Note: the PDK is modified. The flow below ran on IHP SG13G2 with a modified .lib file, in which the cells' delays, pin capacitances and power were randomly rescaled. The results are therefore not those of the original IHP SG13G2. The other PDK files (.lef, .gds, wire RC) are unchanged.

==> config.mk <==
export PLATFORM = ihp-sg13g2
export DESIGN_NAME = alu_branch_unit_flat
export DESIGN_NICKNAME = d
export VERILOG_FILES = /design/src/rtl/alu_branch_unit_if.sv /design/src/rtl/alu_branch_unit.sv /design/src/flat_wrapper.sv
export SDC_FILE = /design/constraint.sdc
export NUM_CORES = 1
export LEC_CHECK = 0
export BUFFER_PORTS_ARGS = -buffer_cell sg13g2_buf_4
export CAP_MARGIN = 5
export CELL_PAD_IN_SITES_DETAIL_PLACEMENT = 1
export CELL_PAD_IN_SITES_GLOBAL_PLACEMENT = 1
export CORE_ASPECT_RATIO = 1.75
export CORE_MARGIN = 35
export CORE_UTILIZATION = 49
export CTS_BUF_LIST = sg13g2_buf_4 sg13g2_buf_8 sg13g2_buf_16
export CTS_CLUSTER_SIZE = 4
export DETAILED_ROUTE_END_ITERATION = 16
export GPL_TIMING_DRIVEN = 0
export LIB_FILES = /design/modified/sg13g2_stdcell_typ_1p20V_25C.lib
export PLACE_DENSITY = 0.95
export SLEW_MARGIN = 20
export SYNTH_ARGS = -nofsm -noshare
export SYNTH_HDL_FRONTEND = slang
export SYNTH_SLANG_ARGS = --single-unit
export TNS_END_PERCENT = 20
==> constraint.sdc <==
create_clock -name clk -period 10.6 [get_ports clk]
set_input_delay 2.65 -clock clk [delete_from_list [all_inputs] [get_ports clk]]
set_output_delay 2.65 -clock clk [all_outputs]
set_load 0.02 [all_outputs]
==> src/rtl/alu_branch_unit_if.sv <==
`default_nettype none
// +----------------------------------------------------------------------+
// | alu_branch_unit_if : operand/branch inputs and result outputs of the  |
// | ALU + branch unit. Revision: 1.0                                      |
// +----------------------------------------------------------------------+
interface alu_branch_unit_if #(
    parameter int XLEN = 32
);
    logic [2:0]      aluop;
    logic [5:0]      funct;
    logic [XLEN-1:0] in1;
    logic [XLEN-1:0] in2;
    logic [4:0]      shamt;
    logic [XLEN-1:0] pc_in;
    logic [XLEN-1:0] branch_address;
    logic [1:0]      branch_control;
    logic [XLEN-1:0] alu_out;
    logic [2:0]      flag;
    logic            carry_q;
    logic [XLEN-1:0] pc_next;
    logic [XLEN-1:0] pc_plus;
    logic            taken;

    modport master (
        output aluop, funct, in1, in2, shamt, pc_in, branch_address, branch_control,
        input  alu_out, flag, carry_q, pc_next, pc_plus, taken
    );

    modport slave (
        input  aluop, funct, in1, in2, shamt, pc_in, branch_address, branch_control,
        output alu_out, flag, carry_q, pc_next, pc_plus, taken
    );
endinterface
`default_nettype wire

==> src/rtl/alu_branch_unit.sv <==
`default_nettype none
// +----------------------------------------------------------------------+
// | alu_branch_unit : combinational ALU with registered carry and branch  |
// | resolution. Optional macro ALU_DIFF_OP_EN enables the diff op.        |
// | Revision: 1.0                                                         |
// +----------------------------------------------------------------------+
module alu_branch_unit #(
    parameter int XLEN = 32
) (
    input  wire logic          clk,
    input  wire logic          rst_n,
    alu_branch_unit_if.slave   bus
);
    localparam logic [3:0] OP_ADD   = 4'h0;
    localparam logic [3:0] OP_COMP  = 4'h1;
    localparam logic [3:0] OP_AND   = 4'h2;
    localparam logic [3:0] OP_XOR   = 4'h3;
    localparam logic [3:0] OP_SHLL  = 4'h4;
    localparam logic [3:0] OP_SHRL  = 4'h5;
    localparam logic [3:0] OP_SHLLV = 4'h6;
    localparam logic [3:0] OP_SHRLV = 4'h7;
    localparam logic [3:0] OP_SHRA  = 4'h8;
    localparam logic [3:0] OP_SHRAV = 4'h9;
    localparam logic [3:0] OP_DIFF  = 4'hA;
    localparam logic [3:0] OP_F     = 4'hF;

    logic [3:0]      ctrl;
    logic [XLEN:0]   sum_ext;
    logic [XLEN:0]   comp_ext;
    logic [XLEN-1:0] diff_vec;
    logic [5:0]      diff_idx;
    logic [XLEN-1:0] result;
    logic            carry;
    logic            carry_d;
    logic            carry_q;

    always_comb begin
        ctrl = OP_F;
        case (bus.aluop)
            3'b000: begin
                case (bus.funct)
                    6'h00: ctrl = OP_ADD;
                    6'h01: ctrl = OP_COMP;
                    6'h02: ctrl = OP_AND;
                    6'h03: ctrl = OP_XOR;
                    6'h04: ctrl = OP_SHLL;
                    6'h05: ctrl = OP_SHRL;
                    6'h06: ctrl = OP_SHLLV;
                    6'h07: ctrl = OP_SHRLV;
                    6'h08: ctrl = OP_SHRA;
                    6'h09: ctrl = OP_SHRAV;
`ifdef ALU_DIFF_OP_EN
                    6'h0A: ctrl = OP_DIFF;
`else
                    6'h0A: ctrl = OP_F;
`endif
                    default: ctrl = OP_F;
                endcase
            end
            3'b001:  ctrl = OP_ADD;
            3'b010:  ctrl = OP_COMP;
            default: ctrl = OP_F;
        endcase
    end

    assign sum_ext  = {1'b0, bus.in1} + {1'b0, bus.in2};
    assign comp_ext = {1'b0, ~bus.in2} + {{XLEN{1'b0}}, 1'b1};
    assign diff_vec = bus.in1 ^ bus.in2;

    // Scan from the MSB down so the last hit is the least-significant differing bit.
    always_comb begin
        diff_idx = 6'd32;
        for (int i = XLEN - 1; i >= 0; i--) begin
            if (diff_vec[i]) begin
                diff_idx = 6'(i);
            end
        end
    end

    always_comb begin
        result = '0;
        carry  = 1'b0;
        case (ctrl)
            OP_ADD:   begin result = sum_ext[XLEN-1:0];  carry = sum_ext[XLEN];  end
            OP_COMP:  begin result = comp_ext[XLEN-1:0]; carry = comp_ext[XLEN]; end
            OP_AND:   result = bus.in1 & bus.in2;
            OP_XOR:   result = bus.in1 ^ bus.in2;
            OP_SHLL:  result = bus.in1 << bus.shamt;
            OP_SHRL:  result = bus.in1 >> bus.shamt;
            OP_SHLLV: result = bus.in1 << bus.in2[4:0];
            OP_SHRLV: result = bus.in1 >> bus.in2[4:0];
            OP_SHRA:  result = $signed(bus.in1) >>> bus.shamt;
            OP_SHRAV: result = $signed(bus.in1) >>> bus.in2[4:0];
            OP_DIFF:  result = {{(XLEN-6){1'b0}}, diff_idx};
            default:  result = '0;
        endcase
    end

    assign bus.alu_out = result;
    assign bus.flag    = {carry, (result == '0), result[XLEN-1]};

    assign carry_d = ((ctrl == OP_ADD) || (ctrl == OP_COMP)) ? carry : carry_q;

    always_ff @(posedge clk or negedge rst_n) begin
        if (!rst_n) begin
            carry_q <= 1'b0;
        end else begin
            carry_q <= carry_d;
        end
    end

    assign bus.carry_q = carry_q;

    logic [XLEN-1:0] pc_plus_raw;
    logic [XLEN-1:0] target;
    logic [XLEN-1:0] dest;
    logic            take;

    assign pc_plus_raw = bus.pc_in + XLEN'(4);
    assign target      = pc_plus_raw + (bus.branch_address << 2);

    // Conditional branches see carry_q from before the edge, not this cycle's ALU carry.
    always_comb begin
        take = 1'b0;
        dest = target;
        case (bus.branch_control)
            2'b01: begin
                case (bus.funct[4:0])
                    5'h00:   take = 1'b1;
                    5'h01:   begin take = 1'b1; dest = bus.in1; end
                    5'h02:   take = 1'b1;
                    default: take = 1'b0;
                endcase
            end
            2'b10: begin
                case (bus.funct[4:0])
                    5'h00:   take = bus.in1[XLEN-1];
                    5'h01:   take = (bus.in1 == '0);
                    5'h02:   take = (bus.in1 != '0);
                    5'h03:   take = carry_q;
                    5'h04:   take = !carry_q;
                    default: take = 1'b0;
                endcase
            end
            default: take = 1'b0;
        endcase
    end

    assign bus.pc_plus = rst_n ? pc_plus_raw : '0;
    assign bus.taken   = rst_n & take;
    assign bus.pc_next = !rst_n ? '0 : (take ? dest : pc_plus_raw);
endmodule
`default_nettype wire

==> src/flat_wrapper.sv <==
// flat-port wrapper written by rule: the top's interface ports become plain ports
module alu_branch_unit_flat 
#(
    parameter int XLEN = 32
)
  (clk, rst_n, bus_aluop, bus_funct, bus_in1, bus_in2, bus_shamt, bus_pc_in, bus_branch_address, bus_branch_control, bus_alu_out, bus_flag, bus_carry_q, bus_pc_next, bus_pc_plus, bus_taken);
  alu_branch_unit_if #(.XLEN(XLEN)) bus_i ();
  input  wire logic clk;
  input  wire logic rst_n;
  input wire logic [$bits(bus_i.aluop)-1:0] bus_aluop;
  input wire logic [$bits(bus_i.funct)-1:0] bus_funct;
  input wire logic [$bits(bus_i.in1)-1:0] bus_in1;
  input wire logic [$bits(bus_i.in2)-1:0] bus_in2;
  input wire logic [$bits(bus_i.shamt)-1:0] bus_shamt;
  input wire logic [$bits(bus_i.pc_in)-1:0] bus_pc_in;
  input wire logic [$bits(bus_i.branch_address)-1:0] bus_branch_address;
  input wire logic [$bits(bus_i.branch_control)-1:0] bus_branch_control;
  output wire logic [$bits(bus_i.alu_out)-1:0] bus_alu_out;
  output wire logic [$bits(bus_i.flag)-1:0] bus_flag;
  output wire logic [$bits(bus_i.carry_q)-1:0] bus_carry_q;
  output wire logic [$bits(bus_i.pc_next)-1:0] bus_pc_next;
  output wire logic [$bits(bus_i.pc_plus)-1:0] bus_pc_plus;
  output wire logic [$bits(bus_i.taken)-1:0] bus_taken;
  assign bus_i.aluop = bus_aluop;
  assign bus_i.funct = bus_funct;
  assign bus_i.in1 = bus_in1;
  assign bus_i.in2 = bus_in2;
  assign bus_i.shamt = bus_shamt;
  assign bus_i.pc_in = bus_pc_in;
  assign bus_i.branch_address = bus_branch_address;
  assign bus_i.branch_control = bus_branch_control;
  assign bus_alu_out = bus_i.alu_out;
  assign bus_flag = bus_i.flag;
  assign bus_carry_q = bus_i.carry_q;
  assign bus_pc_next = bus_i.pc_next;
  assign bus_pc_plus = bus_i.pc_plus;
  assign bus_taken = bus_i.taken;
  alu_branch_unit #(.XLEN(XLEN)) u_core (.clk(clk), .rst_n(rst_n), .bus(bus_i));
endmodule
==> ihp-sg13g2_excerpts/config.mk <==
# From ihp-sg13g2/config.mk (excerpt)
# The design's config.mk overrides what is set with ?=.
export DONT_USE_CELLS += \
sg13g2_lgcp_1 \
sg13g2_sighold \
sg13g2_slgcp_1 \
sg13g2_dfrbp_2
export CORE_MARGIN ?= 17.5
export PLACE_DENSITY ?= 0.65
export MIN_ROUTING_LAYER    ?= Metal2
export MAX_ROUTING_LAYER    ?= Metal5
==> ihp-sg13g2_excerpts/tech.lef <==
# From ihp-sg13g2/lef/sg13g2_tech.lef (excerpt)
LAYER Metal1
  TYPE ROUTING ;
  DIRECTION HORIZONTAL ;
  PITCH 0.42 ;
  WIDTH 0.16 ;
END Metal1
LAYER Metal2
  TYPE ROUTING ;
  DIRECTION VERTICAL ;
  PITCH 0.48 ;
  WIDTH 0.20 ;
END Metal2
LAYER Metal3
  TYPE ROUTING ;
  DIRECTION HORIZONTAL ;
  PITCH 0.42 ;
  WIDTH 0.20 ;
END Metal3
LAYER Metal4
  TYPE ROUTING ;
  DIRECTION VERTICAL ;
  PITCH 0.48 ;
  WIDTH 0.20 ;
END Metal4
LAYER Metal5
  TYPE ROUTING ;
  DIRECTION HORIZONTAL ;
  PITCH 0.42 ;
  WIDTH 0.20 ;
END Metal5
# From ihp-sg13g2/lef/sg13g2_stdcell.lef (excerpt)
SITE CoreSite
  CLASS CORE ;
  SIZE 0.48 BY 3.78 ;
END CoreSite
==> ihp-sg13g2_excerpts/setRC.tcl <==
# From ihp-sg13g2/setRC.tcl (excerpt)
# kohm/um and pF/um, for estimates until the routed wires are extracted.
set_layer_rc -layer Metal2 -resistance 2.53519E-03 -capacitance 1.69121E-04
set_layer_rc -layer Metal3 -resistance 1.54329E-03 -capacitance 1.82832E-04
set_layer_rc -layer Metal4 -resistance 6.31424E-04 -capacitance 1.66454E-04
set_layer_rc -layer Metal5 -resistance 6.84051E-04 -capacitance 8.57431E-05
set_wire_rc -signal -resistance 2.07259E-03 -capacitance 1.73072E-04
set_wire_rc -clock -resistance 2.48603E-03 -capacitance 1.44812E-04
==> ihp-sg13g2_excerpts/modified/cells.lib <==
/* modified .lib: these are not the original PDK's values */
/* Excerpt of the modified library that the flow read. Cells: for some kinds of gate, the type with
   the most total area after synthesis of the first run. It also covers part of the worst setup path
   after layout of the first run. Some of that path's arcs have their delay table, with only the
   index points near the path's slews and loads. Further tables are examples, with their first few
   index points only. Everything else is left out. */
/* /design/modified/sg13g2_stdcell_typ_1p20V_25C.lib (modified) */
library (sg13g2_stdcell_typ_1p20V_25C) {
  delay_model : table_lookup;
  capacitive_load_unit (1,pf);
  leakage_power_unit : "1pW";
  time_unit : "1ns";
  voltage_unit : "1V";
  input_threshold_pct_fall : 50;
  input_threshold_pct_rise : 50;
  nom_voltage : 1.2;
  output_threshold_pct_fall : 50;
  output_threshold_pct_rise : 50;
  slew_lower_threshold_pct_fall : 20;
  slew_lower_threshold_pct_rise : 20;
  slew_upper_threshold_pct_fall : 80;
  slew_upper_threshold_pct_rise : 80;
  power_lut_template (POWER_7x7ds1) {
    variable_1 : input_transition_time;
    variable_2 : total_output_net_capacitance;
  }
  lu_table_template (TIMING_DELAY_7x7ds1) {
    variable_1 : input_net_transition;
    variable_2 : total_output_net_capacitance;
  }
  cell (sg13g2_a21oi_1) {
    area : 9.072;
    cell_leakage_power : 223.23;
    pin (Y) {
      direction : "output";
      function : "!((A1*A2)+B1)";
      timing () {
        related_pin : "A2";
        timing_sense : negative_unate;
        timing_type : combinational;
        cell_rise (TIMING_DELAY_7x7ds1) {
          index_1 ("0.0966, 0.174, 0.3294");
          index_2 ("0.001, 0.0234");
          values ( \
            "0.081462, 0.215244", \
            "0.0981333, 0.242526", \
            "0.119913, 0.290626" \
          );
        }
      }
    }
    pin (A1) {
      direction : "input";
      capacitance : 0.00262211;
      rise_capacitance : 0.00259775;
      fall_capacitance : 0.00264647;
    }
    pin (A2) {
      direction : "input";
      capacitance : 0.00265306;
      rise_capacitance : 0.00269336;
      fall_capacitance : 0.00261275;
    }
    pin (B1) {
      direction : "input";
      capacitance : 0.00250411;
      rise_capacitance : 0.00256546;
      fall_capacitance : 0.00244278;
    }
  }
  cell (sg13g2_and2_1) {
    area : 9.072;
    cell_leakage_power : 265.587;
    pin (X) {
      direction : "output";
      function : "(A*B)";
    }
    pin (A) {
      direction : "input";
      capacitance : 0.0019832;
      rise_capacitance : 0.00198461;
      fall_capacitance : 0.00198178;
    }
    pin (B) {
      direction : "input";
      capacitance : 0.00197817;
      rise_capacitance : 0.00201981;
      fall_capacitance : 0.00193654;
    }
  }
  cell (sg13g2_and4_1) {
    area : 14.5152;
    pin (X) {
      direction : "output";
      function : "(A*B*C*D)";
      timing () {
        related_pin : "D";
        timing_sense : positive_unate;
        timing_type : combinational;
        cell_rise (TIMING_DELAY_7x7ds1) {
          index_1 ("0.0966, 0.174, 0.3294, 0.6408");
          index_2 ("0.001, 0.0234, 0.039");
          values ( \
            "0.222933, 0.333628, 0.39401", \
            "0.250236, 0.362321, 0.422689", \
            "0.29221, 0.407902, 0.469329", \
            "0.354908, 0.477042, 0.540029" \
          );
        }
      }
    }
    pin (A) {
      direction : "input";
      capacitance : 0.00184842;
      rise_capacitance : 0.00183799;
      fall_capacitance : 0.00185885;
    }
    pin (B) {
      direction : "input";
      capacitance : 0.00194672;
      rise_capacitance : 0.0019736;
      fall_capacitance : 0.00191982;
    }
    pin (C) {
      direction : "input";
      capacitance : 0.00194313;
      rise_capacitance : 0.00197728;
      fall_capacitance : 0.00190898;
    }
    pin (D) {
      direction : "input";
      capacitance : 0.00194934;
      rise_capacitance : 0.00199085;
      fall_capacitance : 0.00190782;
    }
  }
  cell (sg13g2_buf_1) {
    area : 7.2576;
    cell_leakage_power : 126.865;
    pin (X) {
      direction : "output";
      function : "A";
      internal_power () {
        related_pin : "A";
        rise_power (POWER_7x7ds1) {
          index_1 ("0.0186, 0.0966");
          index_2 ("0.001, 0.0234");
          values ( \
            "0.005943, 0.0063694", \
            "0.00566077, 0.00601027" \
          );
        }
      }
    }
    pin (A) {
      direction : "input";
      capacitance : 0.00244446;
      rise_capacitance : 0.00247615;
      fall_capacitance : 0.00241277;
    }
  }
  cell (sg13g2_buf_2) {
    area : 9.072;
    pin (X) {
      direction : "output";
      function : "A";
      timing () {
        related_pin : "A";
        timing_sense : positive_unate;
        timing_type : combinational;
        cell_rise (TIMING_DELAY_7x7ds1) {
          index_1 ("0.0186, 0.0966, 0.174");
          index_2 ("0.0468, 0.078");
          values ( \
            "0.123678, 0.166568", \
            "0.161429, 0.204271", \
            "0.18662, 0.229529" \
          );
        }
      }
    }
    pin (A) {
      direction : "input";
      capacitance : 0.0028288;
      rise_capacitance : 0.00287604;
      fall_capacitance : 0.00278156;
    }
  }
  cell (sg13g2_dfrbpq_1) {
    area : 48.9888;
    cell_leakage_power : 847.457;
    pin (Q) {
      direction : "output";
      function : "IQ";
      timing () {
        related_pin : "CLK";
        timing_sense : non_unate;
        timing_type : rising_edge;
        cell_rise (TIMING_DELAY_7x7ds1) {
          index_1 ("0.0186, 0.0966, 0.174");
          index_2 ("0.001, 0.0234");
          values ( \
            "0.209458, 0.296885", \
            "0.259803, 0.348001", \
            "0.2942, 0.382235" \
          );
        }
      }
    }
    pin (CLK) {
      direction : "input";
      capacitance : 0.00282507;
      rise_capacitance : 0.00302874;
      fall_capacitance : 0.00258746;
    }
    pin (D) {
      direction : "input";
      capacitance : 0.00144801;
      rise_capacitance : 0.00143772;
      fall_capacitance : 0.00145831;
    }
    pin (RESET_B) {
      direction : "input";
      capacitance : 0.00518839;
      rise_capacitance : 0.00519852;
      fall_capacitance : 0.00517995;
    }
    ff (IQ,IQN) {
      clear : "RESET_B'";
      clocked_on : "CLK";
      next_state : "D";
    }
  }
  cell (sg13g2_inv_1) {
    area : 5.4432;
    cell_leakage_power : 83.7943;
    pin (Y) {
      direction : "output";
      function : "!(A)";
      timing () {
        related_pin : "A";
        timing_sense : negative_unate;
        timing_type : combinational;
        cell_rise (TIMING_DELAY_7x7ds1) {
          index_1 ("0.0186, 0.0966");
          index_2 ("0.001, 0.0234");
          values ( \
            "0.024472, 0.101027", \
            "0.0474017, 0.151581" \
          );
        }
      }
    }
    pin (A) {
      direction : "input";
      capacitance : 0.00217926;
      rise_capacitance : 0.00221859;
      fall_capacitance : 0.00213994;
    }
  }
  cell (sg13g2_mux2_1) {
    area : 18.144;
    cell_leakage_power : 293.143;
    pin (X) {
      direction : "output";
      function : "(!S*A0)+(S*A1)";
      timing () {
        related_pin : "A0";
        timing_sense : positive_unate;
        timing_type : combinational;
        cell_rise (TIMING_DELAY_7x7ds1) {
          index_1 ("0.0186, 0.0966, 0.174");
          index_2 ("0.001, 0.0234, 0.039");
          values ( \
            "0.055989, 0.106037, 0.137495", \
            "0.081157, 0.13144, 0.162967", \
            "0.0982836, 0.1492, 0.180828" \
          );
        }
      }
      internal_power () {
        related_pin : "S";
        rise_power (POWER_7x7ds1) {
          index_1 ("0.0186, 0.0966, 0.174");
          index_2 ("0.001, 0.0234, 0.039");
          values ( \
            "0.00726142, 0.0075659, 0.0075879", \
            "0.00718834, 0.00747738, 0.0075241", \
            "0.00716338, 0.00739578, 0.00744506" \
          );
        }
      }
    }
    pin (A0) {
      direction : "input";
      capacitance : 0.00205761;
      rise_capacitance : 0.00208903;
      fall_capacitance : 0.00202618;
    }
    pin (A1) {
      direction : "input";
      capacitance : 0.00213461;
      rise_capacitance : 0.00216591;
      fall_capacitance : 0.00210332;
    }
    pin (S) {
      direction : "input";
      capacitance : 0.00373723;
      rise_capacitance : 0.00377148;
      fall_capacitance : 0.00370298;
    }
  }
  cell (sg13g2_nand2_1) {
    area : 7.2576;
    cell_leakage_power : 157.616;
    pin (Y) {
      direction : "output";
      function : "!(A*B)";
    }
    pin (A) {
      direction : "input";
      capacitance : 0.00256848;
      rise_capacitance : 0.0026056;
      fall_capacitance : 0.00253136;
    }
    pin (B) {
      direction : "input";
      capacitance : 0.00265053;
      rise_capacitance : 0.00275547;
      fall_capacitance : 0.00254558;
    }
  }
  cell (sg13g2_nand3b_1) {
    area : 12.7008;
    pin (Y) {
      direction : "output";
      function : "!(!A_N*B*C)";
      timing () {
        related_pin : "C";
        timing_sense : negative_unate;
        timing_type : combinational;
        cell_fall (TIMING_DELAY_7x7ds1) {
          index_1 ("0.0186, 0.0966, 0.174");
          index_2 ("0.001, 0.0234");
          values ( \
            "0.0704746, 0.229684", \
            "0.0997094, 0.265533", \
            "0.119258, 0.296043" \
          );
        }
      }
    }
    pin (A_N) {
      direction : "input";
      capacitance : 0.00197808;
      rise_capacitance : 0.00200474;
      fall_capacitance : 0.00195141;
    }
    pin (B) {
      direction : "input";
      capacitance : 0.00264605;
      rise_capacitance : 0.00274012;
      fall_capacitance : 0.00255197;
    }
    pin (C) {
      direction : "input";
      capacitance : 0.00266096;
      rise_capacitance : 0.00276892;
      fall_capacitance : 0.00255299;
    }
  }
  cell (sg13g2_nor2_1) {
    area : 7.2576;
    cell_leakage_power : 148.433;
    pin (Y) {
      direction : "output";
      function : "!(A+B)";
    }
    pin (A) {
      direction : "input";
      capacitance : 0.00310149;
      rise_capacitance : 0.00307242;
      fall_capacitance : 0.00313056;
    }
    pin (B) {
      direction : "input";
      capacitance : 0.00297744;
      rise_capacitance : 0.00305263;
      fall_capacitance : 0.00290225;
    }
  }
  cell (sg13g2_nor4_1) {
    area : 10.8864;
    pin (Y) {
      direction : "output";
      function : "!(A+B+C+D)";
      timing () {
        related_pin : "D";
        timing_sense : negative_unate;
        timing_type : combinational;
        cell_rise (TIMING_DELAY_7x7ds1) {
          index_1 ("0.0186, 0.0966");
          index_2 ("0.001, 0.0234");
          values ( \
            "0.0520362, 0.248699", \
            "0.0698905, 0.267297" \
          );
        }
      }
    }
    pin (A) {
      direction : "input";
      capacitance : 0.00304648;
      rise_capacitance : 0.00301145;
      fall_capacitance : 0.00308151;
    }
    pin (B) {
      direction : "input";
      capacitance : 0.00306306;
      rise_capacitance : 0.00305375;
      fall_capacitance : 0.00307236;
    }
    pin (C) {
      direction : "input";
      capacitance : 0.00303178;
      rise_capacitance : 0.00304589;
      fall_capacitance : 0.00301765;
    }
    pin (D) {
      direction : "input";
      capacitance : 0.00288924;
      rise_capacitance : 0.00298295;
      fall_capacitance : 0.00279554;
    }
  }
  cell (sg13g2_o21ai_1) {
    area : 9.072;
    cell_leakage_power : 221.62;
    pin (Y) {
      direction : "output";
      function : "!((A1+A2)*B1)";
      timing () {
        related_pin : "A2";
        timing_sense : negative_unate;
        timing_type : combinational;
        cell_rise (TIMING_DELAY_7x7ds1) {
          index_1 ("0.0186, 0.0966");
          index_2 ("0.001, 0.0234");
          values ( \
            "0.0561444, 0.207709", \
            "0.0843815, 0.241912" \
          );
        }
      }
      internal_power () {
        related_pin : "B1";
        rise_power (POWER_7x7ds1) {
          index_1 ("0.0186, 0.0966");
          index_2 ("0.001, 0.0234");
          values ( \
            "0.00188149, 0.00245205", \
            "0.0017111, 0.00218983" \
          );
        }
      }
    }
    pin (A1) {
      direction : "input";
      capacitance : 0.0032704;
      rise_capacitance : 0.00336025;
      fall_capacitance : 0.00318055;
    }
    pin (A2) {
      direction : "input";
      capacitance : 0.00324038;
      rise_capacitance : 0.00342171;
      fall_capacitance : 0.00305905;
    }
    pin (B1) {
      direction : "input";
      capacitance : 0.00311334;
      rise_capacitance : 0.00320063;
      fall_capacitance : 0.00302605;
    }
  }
  cell (sg13g2_or2_1) {
    area : 9.072;
    cell_leakage_power : 228.641;
    pin (X) {
      direction : "output";
      function : "(A+B)";
    }
    pin (A) {
      direction : "input";
      capacitance : 0.00241938;
      rise_capacitance : 0.00241011;
      fall_capacitance : 0.00242863;
    }
    pin (B) {
      direction : "input";
      capacitance : 0.00225118;
      rise_capacitance : 0.00230198;
      fall_capacitance : 0.00220036;
    }
  }
  cell (sg13g2_or4_1) {
    area : 14.5152;
    pin (X) {
      direction : "output";
      function : "(A+B+C+D)";
      timing () {
        related_pin : "D";
        timing_sense : positive_unate;
        timing_type : combinational;
        cell_fall (TIMING_DELAY_7x7ds1) {
          index_1 ("0.0186, 0.0966, 0.174, 0.3294");
          index_2 ("0.001, 0.0234, 0.039");
          values ( \
            "0.164639, 0.266104, 0.315122", \
            "0.194894, 0.296773, 0.345347", \
            "0.222941, 0.325287, 0.374217", \
            "0.267657, 0.371842, 0.421109" \
          );
        }
      }
    }
    pin (A) {
      direction : "input";
      capacitance : 0.00253609;
      rise_capacitance : 0.002549;
      fall_capacitance : 0.00252319;
    }
    pin (B) {
      direction : "input";
      capacitance : 0.00244721;
      rise_capacitance : 0.00248161;
      fall_capacitance : 0.00241282;
    }
    pin (C) {
      direction : "input";
      capacitance : 0.0024151;
      rise_capacitance : 0.00246506;
      fall_capacitance : 0.00236515;
    }
    pin (D) {
      direction : "input";
      capacitance : 0.00233464;
      rise_capacitance : 0.00243684;
      fall_capacitance : 0.00223245;
    }
  }
  cell (sg13g2_xnor2_1) {
    area : 14.5152;
    cell_leakage_power : 198.662;
    pin (Y) {
      direction : "output";
      function : "!(A^B)";
      timing () {
        related_pin : "A";
        timing_sense : non_unate;
        timing_type : combinational;
        cell_rise (TIMING_DELAY_7x7ds1) {
          index_1 ("0.0186, 0.0966, 0.174");
          index_2 ("0.001, 0.0234, 0.039");
          values ( \
            "0.069083, 0.236747, 0.350961", \
            "0.104061, 0.2776, 0.392276", \
            "0.12579, 0.312886, 0.428553" \
          );
        }
      }
    }
    pin (A) {
      direction : "input";
      capacitance : 0.00444121;
      rise_capacitance : 0.00446743;
      fall_capacitance : 0.00441499;
    }
    pin (B) {
      direction : "input";
      capacitance : 0.00401976;
      rise_capacitance : 0.00403659;
      fall_capacitance : 0.00400294;
    }
  }
}
The following results are with the modified .lib, not the original.
# Word level (Yosys, flattened, before mapping)

Memory sizes are Yosys's and may differ from the RTL's.
Index checks and enable logic that the tools add are counted.
W data, S select, Z words.

Bits in registers: 1
Bits in read-only memories: 64
Output and inout bits: 101
Word-level logic and storage cells: 88
Memories: 1

Memories:

| name            | depth | bits a word | rd ports | clocked after Yosys merged registers in | wr ports | line                  | source |
|---|---|---|---|---|---|---|---|
| (no name shown) | 16    | 4           | 1        | 0                                       | 0        | alu_branch_unit.sv:41 | `case (bus.funct)` |

Add/sub/neg operators: 4
Eq/ne operators: 18
Shift operators: 6
Mux-type cells: 44
Bitwise gates (word level): 4
Reduce and logical (&&, ||, !) cells: 10

Operators with widths:

| kind                    | number |
|---|---|
| $pmux W32 S11           | 1 |
| $mux W6                 | 32 |
| $mux W32                | 5 |
| $logic_not A32 Y1       | 2 |
| $shl A32 B5 Y32         | 2 |
| $shr A32 B5 Y32         | 2 |
| $sshr A32 B5 Y32        | 2 |
| $add A32 B1 Y33 const B | 1 |
| $add A32 B32 Y33        | 1 |
| $add A32 B3 Y32 const B | 1 |
| $add A32 B32 Y32        | 1 |
| $and A32 B32 Y32        | 1 |
| $not A32 Y32            | 1 |
| $reduce_bool A32 Y1     | 1 |
| $xor A32 B32 Y32        | 1 |
| $eq A4 B3 Y1 const B    | 4 |
| $eq A4 B4 Y1 const B    | 3 |
| $pmux W4 S3             | 1 |
| $eq A5 B2 Y1 const B    | 2 |
| $eq A4 B2 Y1 const B    | 2 |
| $eq A5 B1 Y1 const B    | 1 |
| $eq A5 B3 Y1 const B    | 1 |
| $logic_not A5 Y1        | 1 |
| $pmux W1 S5             | 1 |
| 15 further kinds        | 16 |

# Logic depth before layout (Yosys ltp)

Gate-level depths: netlist of the first run.

Word-level depth: 35
Gate-level depth with buffers: 26
Mapped depth without buffers: 20

# Worst setup path before layout of the first run

Ideal clock, no wire load.

Path type: in2out
Start point: in bus_aluop[1]
End point: out bus_flag[1]
Arrival time: 6.037 ns
Slack: 1.913 ns
Stages on the path: 24
Path through: buf_1 -> nor3_1 -> and4_1 -> buf_2 -> nand2_1 -> buf_2 -> a21oi_1 -> buf_4 -> buf_1 -> mux4_1 -> mux2_1 -> mux4_1 -> nand2_1 -> nand3_1 -> or2_1 -> nor4_1 -> nand3b_1 -> or4_1 -> or4_1 -> or4_1 -> nor4_1 -> nand2b_1 -> or4_1 -> nor4_1

Word-level cells in the longest chain between the ends: 5

RTL lines:

| what                                 | line                   | source |
|---|---|---|
| from (decl)                          | flat_wrapper.sv:10     | `input wire logic [$bits(bus_i.aluop)-1:0] bus_aluop;` |
| $eq A3 B2 Y1 (tied with other cells) | alu_branch_unit.sv:39  | `case (bus.aluop)` |
| $pmux W4 S3 (*)                      | alu_branch_unit.sv:39  |  |
| $eq A4 B4 Y1 (tied with other cells) | alu_branch_unit.sv:83  | `case (ctrl)` |
| $pmux W32 S11 (*)                    | alu_branch_unit.sv:83  |  |
| via bus_alu_out[7]                   | flat_wrapper.sv:18     | `output wire logic [$bits(bus_i.alu_out)-1:0] bus_alu_out;` |
| $logic_not A32 Y1 (*)                | alu_branch_unit.sv:100 | `assign bus.flag = {carry, (result == '0), result[XLEN-1]};` |
| to (decl)                            | flat_wrapper.sv:19     | `output wire logic [$bits(bus_i.flag)-1:0] bus_flag;` |

Mark *: on every way through the listed nets, which the timed path passes. The rest lies on a longest branch.

# Final worst setup path of the first run

Start point: in bus_aluop[1]
End point: out bus_flag[1]

Word-level cells in the longest chain between the ends: 5

RTL lines:

| what                                 | line |
|---|---|
| $eq A3 B2 Y1 (tied with other cells) | alu_branch_unit.sv:39 |
| $pmux W4 S3 (*)                      | alu_branch_unit.sv:39 |
| $eq A4 B4 Y1 (tied with other cells) | alu_branch_unit.sv:83 |
| $pmux W32 S11 (*)                    | alu_branch_unit.sv:83 |
| $logic_not A32 Y1 (*)                | alu_branch_unit.sv:100 |

Every way passes the cells marked *; elsewhere a longest branch is shown, timed or not.

# Cells and area after synthesis of the first run, for the excerpt's cell types

Cells by type:

| cell type        | number | area of all instances (um2) |
|---|---|---|
| mux2_1           | 207    | 3755.8 |
| o21ai_1          | 216    | 1959.6 |
| buf_1            | 256    | 1857.9 |
| nand2_1          | 195    | 1415.2 |
| nor2_1           | 184    | 1335.4 |
| xnor2_1          | 89     | 1291.9 |
| a21oi_1          | 124    | 1124.9 |
| and2_1           | 58     | 526.2 |
| inv_1            | 67     | 364.7 |
| buf_2            | 36     | 326.6 |
| nor4_1           | 26     | 283.0 |
| or2_1            | 27     | 244.9 |
| nand3b_1         | 17     | 215.9 |
| or4_1            | 8      | 116.1 |
| and4_1           | 5      | 72.6 |
| dfrbpq_1         | 1      | 49.0 |
| other types (19) | 549    | 7593.6 |
| total            | 2065   | 22533.4 |

# Cell delays on the worst setup path of the routed design of the first run

Extracted parasitics: loads include the wires, and delays are computed at the effective capacitance, not at the whole load.

Path type: in2out
Input arrival: 2.6500 ns

Arc by arc:

| cell type        | timing arc | transitions | input wire delay (ns) | input slew (ns) | fanout | output load (pF) | cell delay (ns) | arrival at the output (ns) |
|---|---|---|---|---|---|---|---|---|
| buf_1            | A->X       | fall->fall  | 0.0002                | 0.0004          | 6      | 0.0245           | 0.1000          | 2.7502 |
| nor3_1           | B->Y       | fall->rise  | 0.0003                | 0.0802          | 5      | 0.0247           | 0.2216          | 2.9722 |
| and4_1           | D->X       | rise->rise  | 0.0003                | 0.2428          | 1      | 0.0039           | 0.2834          | 3.2559 |
| buf_2            | A->X       | rise->rise  | 0.0000                | 0.0580          | 8      | 0.0526           | 0.1498          | 3.4058 |
| nand2_1          | B->Y       | rise->fall  | 0.0009                | 0.1112          | 1      | 0.0041           | 0.0908          | 3.4974 |
| buf_2            | A->X       | fall->fall  | 0.0000                | 0.0576          | 3      | 0.0147           | 0.0958          | 3.5933 |
| buf_1            | A->X       | fall->fall  | 0.0001                | 0.0348          | 8      | 0.0329           | 0.1330          | 3.7264 |
| a21oi_1          | A2->Y      | fall->rise  | 0.0005                | 0.1052          | 1      | 0.0062           | 0.1144          | 3.8412 |
| buf_4            | A->X       | rise->rise  | 0.0001                | 0.0798          | 2      | 0.0405           | 0.1330          | 3.9742 |
| buf_1            | A->X       | rise->rise  | 0.0015                | 0.0555          | 8      | 0.0746           | 0.2674          | 4.2431 |
| buf_4            | A->X       | rise->rise  | 0.0020                | 0.3012          | 3      | 0.0416           | 0.2099          | 4.4550 |
| buf_1            | A->X       | rise->rise  | 0.0002                | 0.0645          | 8      | 0.0707           | 0.2608          | 4.7160 |
| [... 4 more ...] | -          | -           | -                     | -               | -      | -                | -               | - |
| o21ai_1          | A2->Y      | fall->rise  | 0.0000                | 0.0412          | 1      | 0.0200           | 0.1941          | 5.5097 |
| nand4_1          | D->Y       | rise->fall  | 0.0005                | 0.2155          | 2      | 0.0220           | 0.3649          | 5.8751 |
| nor4_1           | C->Y       | fall->rise  | 0.0006                | 0.3196          | 1      | 0.0060           | 0.1670          | 6.0427 |
| nand3b_1         | C->Y       | rise->fall  | 0.0000                | 0.1375          | 1      | 0.0110           | 0.1868          | 6.2295 |
| or4_1            | D->X       | fall->fall  | 0.0002                | 0.1396          | 1      | 0.0068           | 0.2371          | 6.4668 |
| or4_1            | D->X       | fall->fall  | 0.0001                | 0.0658          | 1      | 0.0042           | 0.1973          | 6.6643 |
| or4_1            | C->X       | fall->fall  | 0.0000                | 0.0550          | 1      | 0.0042           | 0.2228          | 6.8871 |
| nor4_1           | D->Y       | fall->rise  | 0.0000                | 0.0548          | 1      | 0.0063           | 0.1072          | 6.9944 |
| nand2b_1         | B->Y       | rise->fall  | 0.0001                | 0.1299          | 1      | 0.0032           | 0.0917          | 7.0862 |
| or4_1            | D->X       | fall->fall  | 0.0000                | 0.0519          | 1      | 0.0076           | 0.2074          | 7.2936 |
| nor4_1           | D->Y       | fall->rise  | 0.0001                | 0.0644          | 1      | 0.0050           | 0.0976          | 7.3914 |
| buf_4            | A->X       | rise->rise  | 0.0000                | 0.1116          | 1      | 0.0258           | 0.1360          | 7.5274 |

Arrival time: 7.5280 ns
Data required time: 7.9500 ns
Slack: 0.4220 ns

The following results are with the modified .lib, not the original.
==> results of run 1 <==
per-stage QoR:
step	power, mW	setup WS, ns	util	std cells	area, sq um
3_3_place_gp	0.430	1.27	0.548	2222	24800
4_1_cts	0.476	0.551	0.576	2392	26000
3_5_place_dp	0.475	0.574	0.576	2392	26000
5_1_grt	0.517	0.252	0.576	2392	26000
2_1_floorplan	0.293	1.91	-	2065	22500
6_report	0.496	0.422	0.576	2392	26000
power groups by stage:
stage / sequential, mW / combinational (mW) / clock [mW]
2_1_floorplan: 0.00832 / 0.285 / 0
3_3_place_gp: 0.00816 / 0.422 / 0
3_5_place_dp: 0.00823 / 0.467 / 0
4_1_cts: 0.00821 / 0.468 / 0
5_1_grt: 0.00827 / 0.508 / 0
cell usage in the layout (no fill, tap or decap), types with 58 or more instances in the layout:
cell type / n
a21oi_1: 124
a221oi_1: 58
a22oi_1: 86
and2_1: 58
buf_1: 426
buf_4: 165
inv_1: 67
mux2_1: 207
nand2_1: 195
nand2b_1: 58
nand3_1: 69
nor2_1: 184
o21ai_1: 216
xnor2_1: 89
layout make-up:
class / instances / area (sq um)
multi-input combinational: 1692 / 19700
fill: 3724 / 19200
timing repair buffer: 327 / 3510
buffer: 304 / 2400
inverter: 68 / 372
sequential: 1 / 49.0
metal layers:
| layer | share of wire | GRT usage | up-vias |
|---|---|---|---|
| Metal3 | 0.35 | 0.201 | 2128 |
| Metal1 | - | - | 7990 |
| Metal5 | 0.0067 | 0 | - |
| Metal2 | 0.40 | 0.381 | 8848 |
| Metal4 | 0.24 | 0.100 | 171 |
critical path, stage by stage:
cell and delay, ns:
buf_1 0.10, nor3_1 0.22, and4_1 0.28, buf_2 0.15
nand2_1 0.09, buf_2 0.10, buf_1 0.13, a21oi_1 0.11
buf_4 0.13, buf_1 0.27, buf_4 0.21, buf_1 0.26
mux4_1 0.24, mux2_1 0.12, mux2_1 0.12, and2_1 0.12
o21ai_1 0.19, nand4_1 0.36, nor4_1 0.17, nand3b_1 0.19
or4_1 0.24, or4_1 0.20, or4_1 0.22, nor4_1 0.11
nand2b_1 0.09, or4_1 0.21, nor4_1 0.10, buf_4 0.14
final timing paths:
kind                                                startpoint                             end
worst max-delay path                              bus_aluop[1]                     bus_flag[1]
worst min-delay path            u_core.bus.carry_q$_DFFE_PN0P_  u_core.bus.carry_q$_DFFE_PN0P_
worst max register to register  u_core.bus.carry_q$_DFFE_PN0P_  u_core.bus.carry_q$_DFFE_PN0P_
worst min register to register  u_core.bus.carry_q$_DFFE_PN0P_  u_core.bus.carry_q$_DFFE_PN0P_
max in group asynchronous                                rst_n  u_core.bus.carry_q$_DFFE_PN0P_
min in group asynchronous                                rst_n  u_core.bus.carry_q$_DFFE_PN0P_
logic make-up (layout without fill, tap and decap cells):
kind of cell / after synthesis / after routing / synth area share
buf+inv: 372 / 699 / 0.123
simple gates: 777 / 777 / 0.300
mux: 257 / 257 / 0.251
flops: 1 / 1 / 0.00217
compound gates: 530 / 530 / 0.242
xor+xnor: 128 / 128 / 0.0825
==> results by group, run 1 <==
Logic synthesis
  – Post-Syn Nets: 2,211
  – Yosys cell types: 35
  – Synthesized flop and latch total: 1
  – Most used DFF post-synth: dfrbpq_1
  – Yosys top cell area share: 0.167
  – Most common cell in the netlist: buf_1
  – Synth top area cells: mux2_1, o21ai_1, mux4_1
  – Top post-synthesis cells by count: buf_1, o21ai_1, mux2_1, nand2_1, nor2_1
  – Sequential area share after synthesis: 0.00217
  – Synth Instances: around 2,100
  – Cell Area, Synth: 0.0225 sq mm
  – Synth area leader: mux2_1
  – Yosys warnings: 1
  – Average size of a mapped cell: 10.9 sq um

Setup path
  – Worst setup SP type: input port
  – Worst-path maximum fanout: 8
  – Critical path type: input port to primary output
  – Worst path required time: 7.95 ns
  – Reg-to-reg slack, setup: around 9.9 ns
  – WP data arrival: 7.53 ns
  – FF-to-FF path depth: 2
  – Worst setup EP type: primary output

STA
  – Max-fanout violation count: 0
  – Hold Worst Slack: 0.548 ns
  – Relative slew margins: 0.789
  – Final Hold Fails: 0
  – Final number of setup-violating endpoints: 0
  – Setup tns final: 0 ns
  – Worst-margin pin slew: around 0.53 ns
  – Fin. max-slew vios: 0
  – RSZ-0062 raised after global routing: no
  – Final critical-path share of the clock period: 0.960
  – Fmax: between 90 and 100 MHz
  – Tmin final: 10.18 ns
  – Worst Clk Skew: 0 ns

Floorplanning
  – Die Y: 354 um
  – Total die area: ~0.082 sq mm
  – IO Pins: between 200 and 250
  – Tapcells: 0
  – Initial Util: 0.498
  – Core area: ~0.045 sq mm
  – Core Rows: 74
  – Die Wd: 232 um

Drt
  – Drt pass-1 iters: 6
  – WL Metal4: 25,600 um
  – Metal3 wire len: 38,100 um
  – Routed WL: 108,000 um
  – Metal2 wire length: ~43,000 um
  – First DRT Iteration DRCs: 2,812
  – Routed WL per cell: 45.0 um
  – Avg Vias per Cell: 8.00
  – Antenna viol nets, final: 0
  – Via count: about 19,000
  – DRC violations left: 0

Layout
  – Largest register FFs: 1
  – Final net count: 2,540
  – Biggest regs: u_core.bus.carry_q x1
  – Area delta synth->final: 15.6%
  – Most flop-heavy register: u_core.bus.carry_q
  – Ratio of cells with drive above 1 in the final layout: 0.0907
  – Inserted Diodes: 0

Power and ir drop
  – Leak: 1290 nW
  – Combinational cell power: 0.487 mW
  – Net load switching power: just under 0.3 mW
  – Sw Ratio: 0.584
  – P_int: 0.205 mW
  – PwrDens: 19.0 mW/mm^2
  – Comb pwr share: 0.982
  – Top pwr grp: combinational logic
  – Seq pwr share: 0.017
  – P_seq: 0.00821 mW
  – Max VDD drop: 332 uV

Global route
  – GRT Resource Usage Total: 0.164
  – Largest net degree at the start of global routing: 9
  – Vias in the first global route: 17,400
  – First-pass GRT wire length: 149,000 um
  – Initial antenna violation count: 0
  – Gr ovfl total: 0

Outcome
  – Status: finished clean

Job
  – Max_cap viols: 0

Worst hold path
  – Worst min path class: flip-flop to flip-flop
  – Worst Hold Depth: 2

Placed design
  – Final GP Congestion: ~0.64
  – DPL Wire Length: 96,300 um
  – Input/output buffers: about 160

Clocking
  – # hold bufs at CTS: 0
  – Worst skew pair latency: 0 ns
  – Post-CTS Resized: 0
  – Clock-pin slew on the worst setup and hold paths: 0 ns
  – Setup Buffers After CTS: 0
Note: power is estimated with default switching activity, not from simulation.
==> inputs of run 2 (changes only) <==
--- a/config.mk
+++ b/config.mk
@@ -5,13 +5,14 @@
 export SDC_FILE = /design/constraint.sdc
 export NUM_CORES = 1
 export LEC_CHECK = 0
+export ABC_AREA = 1
 export BUFFER_PORTS_ARGS = -buffer_cell sg13g2_buf_4
 export CAP_MARGIN = 5
 export CELL_PAD_IN_SITES_DETAIL_PLACEMENT = 1
 export CELL_PAD_IN_SITES_GLOBAL_PLACEMENT = 1
 export CORE_ASPECT_RATIO = 1.75
 export CORE_MARGIN = 35
-export CORE_UTILIZATION = 49
+export CORE_UTILIZATION = 45
 export CTS_BUF_LIST = sg13g2_buf_4 sg13g2_buf_8 sg13g2_buf_16
 export CTS_CLUSTER_SIZE = 4
 export DETAILED_ROUTE_END_ITERATION = 16
The following results are with the modified .lib, not the original.
==> results by group, run 2 <==
Outcome
  – Status: finished clean

Layout
  – Largest register FFs: 1 (unchanged)
  – Final net count: 3,098 (+22%)
  – Ratio of cells with drive above 1 in the final layout: 0.119 (+0.0279)
  – # fillers: 4,378 (+18%)
  – Inserted Diodes: 0 (unchanged)
  – Area delta synth->final: 18.1%
  – Leading cell type in the layout, fill and taps excluded: nor2_1
  – Biggest regs: u_core.bus.carry_q x1
  – Most frequent cells in the layout: nor2_1, nor3_1, inv_1, buf_4, buf_1
  – Most flop-heavy register: u_core.bus.carry_q

Setup path
  – Worst path required time: 7.95 ns (about the same)
  – WP data arrival: 6.54 ns (-0.99 ns)
  – Worst setup SP type: input port
  – FF-to-FF path depth: 4 (+2)
  – Worst-path maximum fanout: 8 (unchanged)
  – Worst setup EP type: primary output
  – Critical path type: input port to primary output
  – CP max-delay cell: nand2_1
  – Most used cell, CP: nand2_1
  – Critical path's largest stage delay: 0.27 ns (-0.09 ns)

Power and ir drop
  – P_seq: 0.00758 mW (-7.7%)
  – Max VDD drop: 353 uV (+6.3%)
  – Combinational cell power: 0.460 mW (-5.5%)
  – P_int: 0.180 mW (-12%)
  – Sw Ratio: 0.612 (+0.0281)
  – PwrDens: 18.5 mW/mm^2 (-2.7%)
  – Leak: 1320 nW (+1.8%)
  – Top pwr grp: combinational logic
  – Comb pwr share: 0.982 (about the same)
  – Power Total: 0.468 mW (-5.6%)
  – Seq pwr share: 0.016 (about the same)
  – Net load switching power: 0.287 mW (-1.1%)

STA
  – Fin. max-slew vios: 0 (unchanged)
  – Setup ws final: 1.41 ns (+0.993 ns)
  – Final number of setup-violating endpoints: 0 (unchanged)
  – Worst Clk Skew: 0 ns (unchanged)
  – Tmin final: 9.19 ns (-0.993 ns)
  – Final Hold Fails: 0 (unchanged)
  – Max-fanout violation count: 0 (unchanged)
  – Hold Worst Slack: 0.579 ns (+0.0313 ns)
  – Worst-margin pin slew: 0.493 ns (-0.0345 ns)
  – RSZ-0062 raised after global routing: no
  – Final critical-path share of the clock period: 0.867 (-0.0937)
  – Setup tns final: 0 ns (unchanged)
  – Relative slew margins: 0.803 (+0.0137)
  – Fmax: 109 MHz (+11%)

Clocking
  – Clock-pin slew on the worst setup and hold paths: 0 ns (unchanged)
  – # hold bufs at CTS: 0 (unchanged)
  – Setup Buffers After CTS: 0 (unchanged)
  – Post-CTS Resized: 0 (unchanged)
  – Worst skew pair latency: 0 ns (unchanged)

Logic synthesis
  – Yosys top cell area share: 0.325 (+0.159)
  – Top post-synthesis cells by count: nor2_1, nor3_1, inv_1, a21oi_1, nor2b_1
  – Synth top area cells: nor2_1, nor3_1, inv_1
  – Yosys warnings: 1 (unchanged)
  – Post-Syn Nets: 2,769 (+25%)
  – Most common cell in the netlist: nor2_1
  – Average size of a mapped cell: 8.16 sq um (-25%)
  – Synth Instances: 2,623 (+27%)
  – Sequential area share after synthesis: 0.00229 (+0.000116)
  – Synth area leader: nor2_1
  – Cell Area, Synth: 0.0214 sq mm (-5.1%)
  – Yosys cell types: 36 (+2.9%)
  – Most used DFF post-synth: dfrbpq_1
  – Synthesized flop and latch total: 1 (unchanged)

Worst hold path
  – Worst min path class: flip-flop to flip-flop
  – Worst Hold Depth: 4 (+2)

Placed design
  – Final GP Congestion: 0.688 (+6.7%)
  – Pre-CTS setup slack: 1.47 ns (+0.893 ns)
  – Input/output buffers: 207 (+32%)
  – DPL Wire Length: 92,400 um (-4.1%)

Global route
  – Gr ovfl total: 0 (unchanged)
  – Initial antenna violation count: 0 (unchanged)
  – First-pass GRT wire length: 146,000 um (-2.3%)
  – Largest net degree at the start of global routing: 9 (unchanged)
  – GRT Resource Usage Total: 0.155 (-0.00845)
  – Vias in the first global route: 18,700 (+7.4%)

Drt
  – Via count: 20,100 (+5.2%)
  – WL Metal4: 21,000 um (-18%)
  – Metal2 wire length: 41,500 um (-3.6%)
  – Antenna viol nets, final: 0 (unchanged)
  – Avg Vias per Cell: 6.82 (-15%)
  – Metal3 wire len: 39,700 um (+4.0%)
  – Drt pass-1 iters: 5 (-1)
  – Routed WL per cell: 34.8 um (-23%)
  – First DRT Iteration DRCs: 2,132 (-24%)
  – DRC violations left: 0 (unchanged)
  – Routed WL: 103,000 um (-4.5%)

Floorplanning
  – Initial Util: 0.458 (-0.0396)
  – Die Y: 358 um (+1.3%)
  – Tapcells: 0 (unchanged)
  – Total die area: 0.0842 sq mm (+2.5%)
  – Die Wd: 235 um (+1.2%)
  – Core Rows: 75 (+1.4%)
  – Core area: 0.0467 sq mm (+3.2%)
  – IO Pins: 247 (unchanged)

Job
  – Max_cap viols: 0 (unchanged)
## run 2: worst paths after layout
check	start	end	slack (ns)
min reg2reg	u_core.bus.carry_q$_DFFE_PN0P_	u_core.bus.carry_q$_DFFE_PN0P_	0.58
max reg2reg	u_core.bus.carry_q$_DFFE_PN0P_	u_core.bus.carry_q$_DFFE_PN0P_	9.89
min in group asynchronous	rst_n	u_core.bus.carry_q$_DFFE_PN0P_	2.86
max	bus_aluop[2]	bus_flag[1]	1.41
min	u_core.bus.carry_q$_DFFE_PN0P_	u_core.bus.carry_q$_DFFE_PN0P_	0.58
max in group asynchronous	rst_n	u_core.bus.carry_q$_DFFE_PN0P_	7.71
## run 2: area by class of cell
class | count | area [sq um] | area share
flip-flops and latches | 1 | 49.0 | 0.00194
multi-input cells | 2073 | 17600 | 0.697
plain buffers | 170 | 1620 | 0.0640
repair buffers | 327 | 3880 | 0.153
inverters | 379 | 2110 | 0.0834
## run 2: per-stage QoR
stage	std cells	util	area, sq um
final	2950	0.541	25300
after detailed placement	2950	0.541	25300
after global placement	2830	0.523	24400
after floorplan	2623	-	21400
after global routing	2950	0.541	25300
after CTS	2950	0.541	25300
## run 2: cell families (layout without fill, tap and decap cells)
logic type             after synthesis  count (layout)  synth area share
AND/OR/NAND/NOR                   1775            1775             0.678
multiplexers                         6               6           0.00509
flip-flops                           1               1           0.00229
XOR/XNOR                            27              27            0.0183
buffers and inverters              549             876             0.174
AO/OA/AOI/OAI                      265             265             0.122
## run 2: power by group through the flow
stage	clock, mW	sequential [mW]	combinational [mW]
after global routing	0	0.00759	0.492
after CTS	0	0.00758	0.446
after detailed placement	0	0.00758	0.445
after global placement	0	0.00755	0.411
after floorplan	0	0.00763	0.268
## run 2: worst max-delay path: cells and delay by family
family                 cells  cell delay (ns)
buffers and inverters     11             1.42
multiplexers               1             0.16
AND/OR/NAND/NOR           18             1.70
AO/OA/AOI/OAI              4             0.61
## run 2: per-layer routing
metal	track usage	vias to the layer above	part of all wire
Metal1	-	8999	-
Metal4	0.0745	81	0.20
Metal5	0.000535	-	0.0053
Metal2	0.360	9271	0.40
Metal3	0.209	1777	0.39
